## config.mk

```make
export PLATFORM = asap7
export DESIGN_NAME = mdu_hilo
export DESIGN_NICKNAME = d
export VERILOG_FILES = /design/src/rtl/mdu_pkg.sv /design/src/rtl/cneg.sv /design/src/rtl/mdu_hilo.sv
export SDC_FILE = /design/constraint.sdc
export NUM_CORES = 1
export LEC_CHECK = 0
export BUFFER_PORTS_ARGS = -buffer_cell BUFx2_ASAP7_75t_R
export CORE_MARGIN = 2
export CORE_UTILIZATION = 45
export CORNER = WC
export DETAILED_ROUTE_END_ITERATION = 10
export PLACE_DENSITY = 0.71
export SLEW_MARGIN = 20
export SYNTH_ARGS = -nofsm -noshare
export SYNTH_HDL_FRONTEND = slang
export SYNTH_SLANG_ARGS = --single-unit
```

## constraint.sdc

```tcl
# times in ps, capacitances in fF
create_clock -name Clk -period 1125 [get_ports Clk]
set_input_delay 56.25 -clock Clk [delete_from_list [all_inputs] [get_ports Clk]]
set_output_delay 56.25 -clock Clk [all_outputs]
set_load 1 [all_outputs]
```

## src/rtl/mdu_pkg.sv

```systemverilog
// +--------------------------------------------------------------------+
// | mdu_pkg : Op and FSM state encodings for the HI/LO multiply/divide |
// | Rev 1.0                                                             |
// +--------------------------------------------------------------------+
`default_nettype none

package mdu_pkg;

   typedef enum logic [1:0] {
      ST_IDLE = 2'd0,
      ST_RUN  = 2'd1,
      ST_FIN  = 2'd2
   } state_t;

   localparam logic [1:0] OP_MULTU = 2'b00;
   localparam logic [1:0] OP_MULT  = 2'b01;
   localparam logic [1:0] OP_DIVU  = 2'b10;
   localparam logic [1:0] OP_DIV   = 2'b11;

   function automatic logic op_is_div(input logic [1:0] op);
      return op[1];
   endfunction

   function automatic logic op_is_signed(input logic [1:0] op);
      return op[0];
   endfunction

endpackage

`default_nettype wire

```

## src/rtl/cneg.sv

```systemverilog
// +--------------------------------------------------------------------+
// | cneg : conditional two's-complement negate, dout = neg ? -din : din |
// | Rev 1.0                                                             |
// +--------------------------------------------------------------------+
`default_nettype none

module cneg #(
   parameter int W = 32
) (
   input  logic         neg,
   input  logic [W-1:0] din,
   output logic [W-1:0] dout
);

   assign dout = neg ? (~din + W'(1)) : din;

endmodule

`default_nettype wire

```

## src/rtl/mdu_hilo.sv

```systemverilog
// +--------------------------------------------------------------------+
// | mdu_hilo : iterative signed/unsigned MULT/DIV owning the HI/LO pair |
// | Rev 1.0                                                             |
// +--------------------------------------------------------------------+
`default_nettype none

module mdu_hilo
   import mdu_pkg::*;
#(
   parameter int W = 32
) (
   input  logic         Clk,
   input  logic         Clr,
   input  logic         Start,
   input  logic [1:0]   Op,
   input  logic [W-1:0] A,
   input  logic [W-1:0] B,
   input  logic         Hi_Ld,
   input  logic         Lo_Ld,
   input  logic [W-1:0] Wr_Data,
   output logic         Busy,
   output logic         Done,
   output logic         Div_Zero,
   output logic [W-1:0] Hi,
   output logic [W-1:0] Lo
);

   localparam int CNT_W = $clog2(W) + 1;
   localparam logic [CNT_W-1:0] c_last = CNT_W'(W - 1);

   state_t           r_state;
   logic [CNT_W-1:0] r_cnt;
   logic [2*W-1:0]   r_acc;
   logic [W-1:0]     r_opnd;
   logic             r_is_div;
   logic             r_neg_q;
   logic             r_neg_r;
   logic             r_dz_pend;
   logic             r_done;
   logic             r_dz;
   logic [W-1:0]     r_hi;
   logic [W-1:0]     r_lo;

   logic             w_a_neg;
   logic             w_b_neg;
   logic             w_div0;
   logic [W-1:0]     w_a_mag;
   logic [W-1:0]     w_b_mag;
   logic [W:0]       w_sum;
   logic [2*W-1:0]   w_mul_next;
   logic [W:0]       w_rem;
   logic [W:0]       w_diff;
   logic [2*W-1:0]   w_div_next;
   logic [2*W-1:0]   w_prod;
   logic [W-1:0]     w_quo_fix;
   logic [W-1:0]     w_rem_fix;

   assign w_a_neg = op_is_signed(Op) & A[W-1];
   assign w_b_neg = op_is_signed(Op) & B[W-1];
   assign w_div0  = op_is_div(Op) && (B == '0);

   cneg #(.W(W)) u_a_mag (.neg(w_a_neg), .din(A), .dout(w_a_mag));
   cneg #(.W(W)) u_b_mag (.neg(w_b_neg), .din(B), .dout(w_b_mag));

   // Shift-add: the W+1 bit sum keeps the carry out of the upper half.
   assign w_sum      = {1'b0, r_acc[2*W-1:W]} + {1'b0, r_opnd};
   assign w_mul_next = r_acc[0] ? {w_sum, r_acc[W-1:1]} : {1'b0, r_acc[2*W-1:1]};

   // Restoring divide: bit W of the difference is the borrow.
   assign w_rem      = r_acc[2*W-1:W-1];
   assign w_diff     = w_rem - {1'b0, r_opnd};
   assign w_div_next = w_diff[W] ? {w_rem[W-1:0], r_acc[W-2:0], 1'b0}
                                 : {w_diff[W-1:0], r_acc[W-2:0], 1'b1};

   cneg #(.W(2*W)) u_prod_fix (.neg(r_neg_q), .din(r_acc),          .dout(w_prod));
   cneg #(.W(W))   u_quo_fix  (.neg(r_neg_q), .din(r_acc[W-1:0]),   .dout(w_quo_fix));
   cneg #(.W(W))   u_rem_fix  (.neg(r_neg_r), .din(r_acc[2*W-1:W]), .dout(w_rem_fix));

   always_ff @(posedge Clk or posedge Clr) begin
      if (Clr) begin
         r_state   <= ST_IDLE;
         r_cnt     <= '0;
         r_acc     <= '0;
         r_opnd    <= '0;
         r_is_div  <= 1'b0;
         r_neg_q   <= 1'b0;
         r_neg_r   <= 1'b0;
         r_dz_pend <= 1'b0;
         r_done    <= 1'b0;
         r_dz      <= 1'b0;
         r_hi      <= '0;
         r_lo      <= '0;
      end else begin
         r_done <= 1'b0;
         case (r_state)
            ST_IDLE: begin
               if (Start) begin
                  r_dz      <= 1'b0;
                  r_cnt     <= '0;
                  r_is_div  <= op_is_div(Op);
                  r_dz_pend <= w_div0;
                  if (w_div0) begin
                     // Divide by zero skips RUN; FIN's divide path emits {A, all-ones}.
                     r_acc   <= {A, {W{1'b1}}};
                     r_neg_q <= 1'b0;
                     r_neg_r <= 1'b0;
                     r_state <= ST_FIN;
                  end else begin
                     r_neg_q <= w_a_neg ^ w_b_neg;
                     r_neg_r <= op_is_div(Op) & w_a_neg;
                     r_opnd  <= op_is_div(Op) ? w_b_mag : w_a_mag;
                     r_acc   <= {{W{1'b0}}, (op_is_div(Op) ? w_a_mag : w_b_mag)};
                     r_state <= ST_RUN;
                  end
               end else begin
                  if (Hi_Ld) r_hi <= Wr_Data;
                  if (Lo_Ld) r_lo <= Wr_Data;
               end
            end
            ST_RUN: begin
               r_acc <= r_is_div ? w_div_next : w_mul_next;
               r_cnt <= r_cnt + CNT_W'(1);
               if (r_cnt == c_last) r_state <= ST_FIN;
            end
            ST_FIN: begin
               if (r_is_div) begin
                  r_hi <= w_rem_fix;
                  r_lo <= w_quo_fix;
               end else begin
                  r_hi <= w_prod[2*W-1:W];
                  r_lo <= w_prod[W-1:0];
               end
               r_dz    <= r_dz_pend;
               r_done  <= 1'b1;
               r_state <= ST_IDLE;
            end
            default: r_state <= ST_IDLE;
         endcase
      end
   end

   assign Busy     = (r_state != ST_IDLE);
   assign Done     = r_done;
   assign Div_Zero = r_dz;
   assign Hi       = r_hi;
   assign Lo       = r_lo;

endmodule

`default_nettype wire

```

# Word-level counts from Yosys, hierarchy flattened
# Index checks and enable logic that the tools add are counted.
# word_totals
register_bits	174
latch_bits	0
ram_bits	0
romBits	0
memories	0
# op_classes
n_addsub	8
mul	0
n_div	0
order_cmp	0
eq_ne	8
shifts	0
muxes	32
bitwise_logic	10
n_reduce_logical	13
# ops
cell	n
32-bit two-way mux	12
64-bit two-way mux	6
32-bit by 1-bit adder with 32-bit output (second input constant)	4
32-bit inverter	4
32-bit case mux with 2 select lines	2
64-bit case mux with 2 select lines	1
64-bit by 1-bit adder with 64-bit output (second input constant)	1
64-bit inverter	1
32-bit by 32-bit adder with 33-bit output	1
33-bit by 32-bit subtractor with 33-bit output	1
32-bit logical NOT	1
6-bit case mux with 2 select lines	1
2-bit != test (second input constant)	5
3-bit AND reduction	3
2-bit AND reduction	4
6-bit by 1-bit adder with 6-bit output (second input constant)	1
6-bit by 5-bit == test with 1-bit output (second input constant)	1
2-bit two-way mux	3
6-bit two-way mux	1
2-bit nonzero test	3
1-bit two-way mux	4
2-bit case mux with 2 select lines	1
1-bit AND	3
2-bit by 1-bit == test with 1-bit output (second input constant)	1
6 further kinds	6

# Logic depth before layout (Yosys ltp)
# depth
ltp_word	7
depth_mapped	14

# By module
# From an unflattened synthesis, not the netlist that was laid out.
# unflattened
hier_cells	2718
area_unflattened_um2	329.814
# modules_own_cells
module	instances	cells_per_inst	area_per_inst_um2	seq_area_each_um2
mdu_hilo	1	2044	248.851	65.960
cneg at u_a_mag ...	4	108	13.195	0.000
cneg at u_prod_fix	1	242	28.183	0.000

# Least setup slack after synthesis
# Ideal clock, no wire load.
# synth_timing
path_type	flip-flop to flip-flop
start	register r_acc[32]
end	register r_acc[63]
arrival_ps	702.2
t_required_ps	1091.7
slack_ps	389.6
path_stages_with_launch	15
path_buffers	2
synth_period_minus_slack_ps	735.4
path_cell_list	DFFASRHQNx1 BUFx2 NOR2x1 FAx1 MAJx2 MAJx2 OA211x2 OA211x2 OA31x2 OR5x1 NAND3x1 AO32x1 AO21x1 AO32x1 BUFx2
# synth_via
elab_chain_len	4
# synth_lines
item	line_no	source
from (decl)	mdu_hilo.sv:33	logic [2*W-1:0] r_acc;
from (signal assigned)	mdu_hilo.sv:104	r_acc <= {A, {W{1'b1}}};
from (signal assigned)	mdu_hilo.sv:112	r_acc <= {{W{1'b0}}, (op_is_div(Op) ? w_a_mag : w_b_mag)};
from (signal assigned)	mdu_hilo.sv:121	r_acc <= r_is_div ? w_div_next : w_mul_next;
33-bit by 32-bit subtractor with 33-bit output / 32-bit by 32-bit adder with 33-bit output (equally long branches)	mdu_hilo.sv:71, mdu_hilo.sv:66	
64-bit two-way mux, on equally long branches	mdu_hilo.sv:72, mdu_hilo.sv:67	
64-bit two-way mux (*)	mdu_hilo.sv:121	
64-bit case mux with 2 select lines (*)	mdu_hilo.sv:95	case (r_state)
# Mark *: on every way between the ends. The rest lies on a longest branch, timed or not.
# A chain may end at the register's enable or synchronous reset.

# Worst setup path after layout
# layout_timing
start	register r_acc[31]
end	register r_acc[39]
# layout_via
elab_chain_len	4
# layout_lines
item	line_no	source
33-bit by 32-bit subtractor with 33-bit output	mdu_hilo.sv:71	assign w_diff = w_rem - {1'b0, r_opnd};
64-bit two-way mux	mdu_hilo.sv:72	assign w_div_next = w_diff[W] ? {w_rem[W-1:0], r_acc[W-2:0], 1'b0}
64-bit two-way mux	mdu_hilo.sv:121	
64-bit case mux with 2 select lines	mdu_hilo.sv:95	
# Every way passes these cells.

==> results.yml <==
outcome:
  status: "completed"
grt:
  grtUsageTotal_pct: 12.34
  grt_pass1_vias: 20800
  grt_overflow_total: 0
  grt_max_degree: 78
  grt_pass1_wl_um: 13150
setup_path:
  path_class: "reg -> reg"
  timing.critical_path.buf_inv: 2
  cp_cell_sequence: "INVx1 > NOR2x1 > FAx1 > MAJx2 > OA21x2 > OA21x2 > OA31x2 > OA211x2 > AO22x1 > BUFx2 > OA21x2 > AND4x1 > OR3x1"
  slowest_delay_ps: 144
  critPathSlowestCell: "AO22x1"
  cp_top_family: "compound AO/OA/AOI/OAI gates"
  critPathArrivalTime_ps: 1016
  worstPathRequired_ps: 1211
  endpoint_kind: "flop"
  path_common_cell: "OA21x2"
  path_max_fanout: 16
  critPathLaunchType: "flop"
drt:
  drt_pass1_iterations: 4
  drt_iter0_drc: 841
  vias: 25040
  remaining_drc_errors: 0
  wl_per_cell_um: 3.266
  ant_nets: 0
  viasPerCell: 8.874
  finalWirelength_um: 9216
logic_synthesis:
  syn-instance-count: 2325
  yosysSeqAreaShare_pct: 22.70
  synth.area.top_cells: "DFFASRHQNx1 (23%), XNOR2x2 (13%), AO21x1 (7.0%)"
  synth_warnings: 1
  async_flop_share_pct: 100.0
  yosysTopAreaCell: "DFFASRHQNx1"
  synth_area_um2: 290.6
  synth_seq_cells: 174
  yosysUniqueCellTypes: 49
  ys_dominant_reg_cell: "DFFASRHQNx1"
  synth_top_cell_area_share_pct: 22.70
  syn_avg_cell_area_um2: 0.1250
final_layout:
  final_net_count: 2681
  antennaDiodeCount: 0
  area_growth_syn_to_layout_pct: 9.428
  drive_gt1_share_pct: 44.19
power:
  power_leakage_nw: 3247
  p_per_area_nw_per_um2: 6331
  max-vdd-ir-drop_mv: 1.921
sta:
  tns_ps: 0
  hold_violations: 0
  finalSetupViolations: 0
  setup_ws_ps: 195.1
  max-slew-margin-rel_pct: 19.72
  slew_viol_final: 0
  finClkSkew_ps: 14.93
  tightest_slew_ps: 256.9
  rsz0062_at_grt: "false"
  fmax_mhz: 1075
  min_period_over_period_pct: 82.66
  min_period_ps: 929.9
clock_tree:
  cts_tree: "built"
  htreeDepth: 4
  numCtsBuffers: 17
  clk_path_buf_depth: 2
  clock_latency_ps: 126
  cts_root_buffer: "BUFx8"
  clk_pin_slew_worst_paths_ps: 22
  clkSinkCount: 174
  postCtsSetupRepairBufs: 0
floorplanning:
  fp.dieW_um: 29.41
  start_util_pct: 45.70
  io_pins: 170
  die_h_um: 29.41
  core_area_um2: 635.9
  dieArea_um2: 865.0
  rows: 93
placement:
  gp_congestion: 0.6338
  hpwl_um: 7169
  port_buffers: 169
  post-place-ws_ps: 221.2
hold_path:
  hp-class: "in -> reg"
flow_run:
  cap_violations: 0
==> cell type report <==
class	instances	area, um^2
Clock buffer	18	5.482
Clock inverter	14	2.508
Fill cell	3332	317.9
Inverter	158	7.057
Multi-Input combinational cell	1806	203.9
Sequential cell	174	65.96
Tap cell	233	6.794
Tie cell	174	7.611
Timing Repair Buffer	245	18.65
==> worst paths after layout <==
kind	start	end	slack, ps	cells past startpoint
hold reg to reg	Hi[21]$_DFFE_PP0P_	Hi[21]$_DFFE_PP0P_	83	1
hold / removal	Wr_Data[28]	Lo[28]$_DFFE_PP0P_	7	4
max in group asynchronous	Clr	r_acc[50]$_DFFE_PP0P_	888	7
setup / recovery	r_acc[31]$_DFFE_PP0P_	r_acc[39]$_DFFE_PP0P_	195	13
min in group asynchronous	Clr	Hi[1]$_DFFE_PP0P_	22	5
setup reg to reg	r_acc[31]$_DFFE_PP0P_	r_acc[39]$_DFFE_PP0P_	195	13
==> power by group <==
part	internal, mW	switching (mW)	total, mW
registers	0.258	0.142	0.400
clock network	0.0903	0.0744	0.165
logic	0.784	0.662	1.45
total	1.13	0.878	2.01
==> synthesized netlist by cell type, types with 2 or more instances <==
cell type	number
MAJx2	38
AOI211x1	10
OA221x2	2
OA211x2	127
OR2x2	63
INVx1	157
NOR3x1	8
AOI22x1	9
OR4x1	29
OA22x2	16
OR4x2	4
AO21x1	234
OR5x1	8
AND5x1	15
AOI221x1	3
NAND2x1	145
AO22x1	22
BUFx2	181
AO31x2	8
AO32x1	22
AO211x2	3
AOI21x1	86
OA21x2	142
NAND3x1	5
OR3x1	66
FAx1	2
AND4x1	52
OAI22x1	19
AO221x1	35
DFFASRHQNx1	174
NOR2x1	45
XNOR2x2	231
OA222x2	4
AND2x2	160
XOR2x2	46
AO222x2	2
AND3x1	80
OA31x2	8
OAI21x1	52
OR5x2	3
==> stage by stage <==
| step | instance area (um^2) | hold WS, ps | instances | power [mW] | util [%] |
|---|---|---|---|---|---|
| 4_1_cts | 318.0 | 0.5951 | 2822 | 1.988 | 50.00 |
| 5_1_grt | 318.0 | 3.300 | 2822 | 2.064 | 50.00 |
| 2_1_floorplan | 298.2 | 66.80 | 2498 | 1.605 | - |
| 6_report | 318.0 | 7.273 | 2822 | 2.013 | 50.00 |
| 3_5_place_dp | 308.2 | 83.99 | 2765 | 1.822 | 48.46 |
| 3_3_place_gp | 307.4 | 83.35 | 2762 | 1.805 | 48.33 |
==> worst register-to-register path, stage delays in order, from the launching register on <==
cell	delay, ps
DFFASRHQNx1	141
INVx1	57
NOR2x1	33
FAx1	57
MAJx2	54
OA21x2	40
OA21x2	43
OA31x2	52
OA211x2	58
AO22x1	145
BUFx2	99
OA21x2	45
AND4x1	47
OR3x1	28
==> timing repair <==
action	4_1_cts	5_1_grt
resized for setup	0	0
hold buffers	25	0
hold endpoints to repair	70	0
==> routing by layer <==
layer	vias up	wire length [um]	global-route usage (%)	part of all wire, %
M5	6	324	3.198	3.5
M3	2377	4493	24.94	49
M6	0	7	0	0.076
M4	237	1375	3.569	15
M2	13840	3015	28.36	33
M1	8584	-	-	-
M7	-	0	0	0
==> state kept, by name (all words and copies together) (netlist names) <==
register   cells
Div_Zero       1
Done           1
Hi            32
Lo            32
r_acc         64
r_cnt          6
r_dz_pend      1
r_is_div       1
r_neg_q        1
r_neg_r        1
r_opnd        32
r_state        2
==> kinds of logic after synthesis <==
family	count (synthesis)	share of synthesized area (%)
DFF	174	22.70
xor gates and xnor gates	277	15.29
buffers and inverters	344	7.120
AOI/OAI and AO/OA	805	31.38
and+or+nand+nor	684	21.64
adders and majority gates	40	1.856
other	1	0.01505
==> cell usage in the layout, fill, tap and decap left out, types with 86 or more instances in the layout <==
cell,netlist,final
BUFx2,181,235
OA21x2,142,142
DFFASRHQNx1,174,174
XNOR2x2,231,231
AND2x2,160,160
NAND2x1,145,145
INVx1,157,152
OA211x2,127,127
TIEHIx1,1,174
AOI21x1,86,86
AO21x1,234,232
No activity file was read; power rests on OpenSTA's default activity.
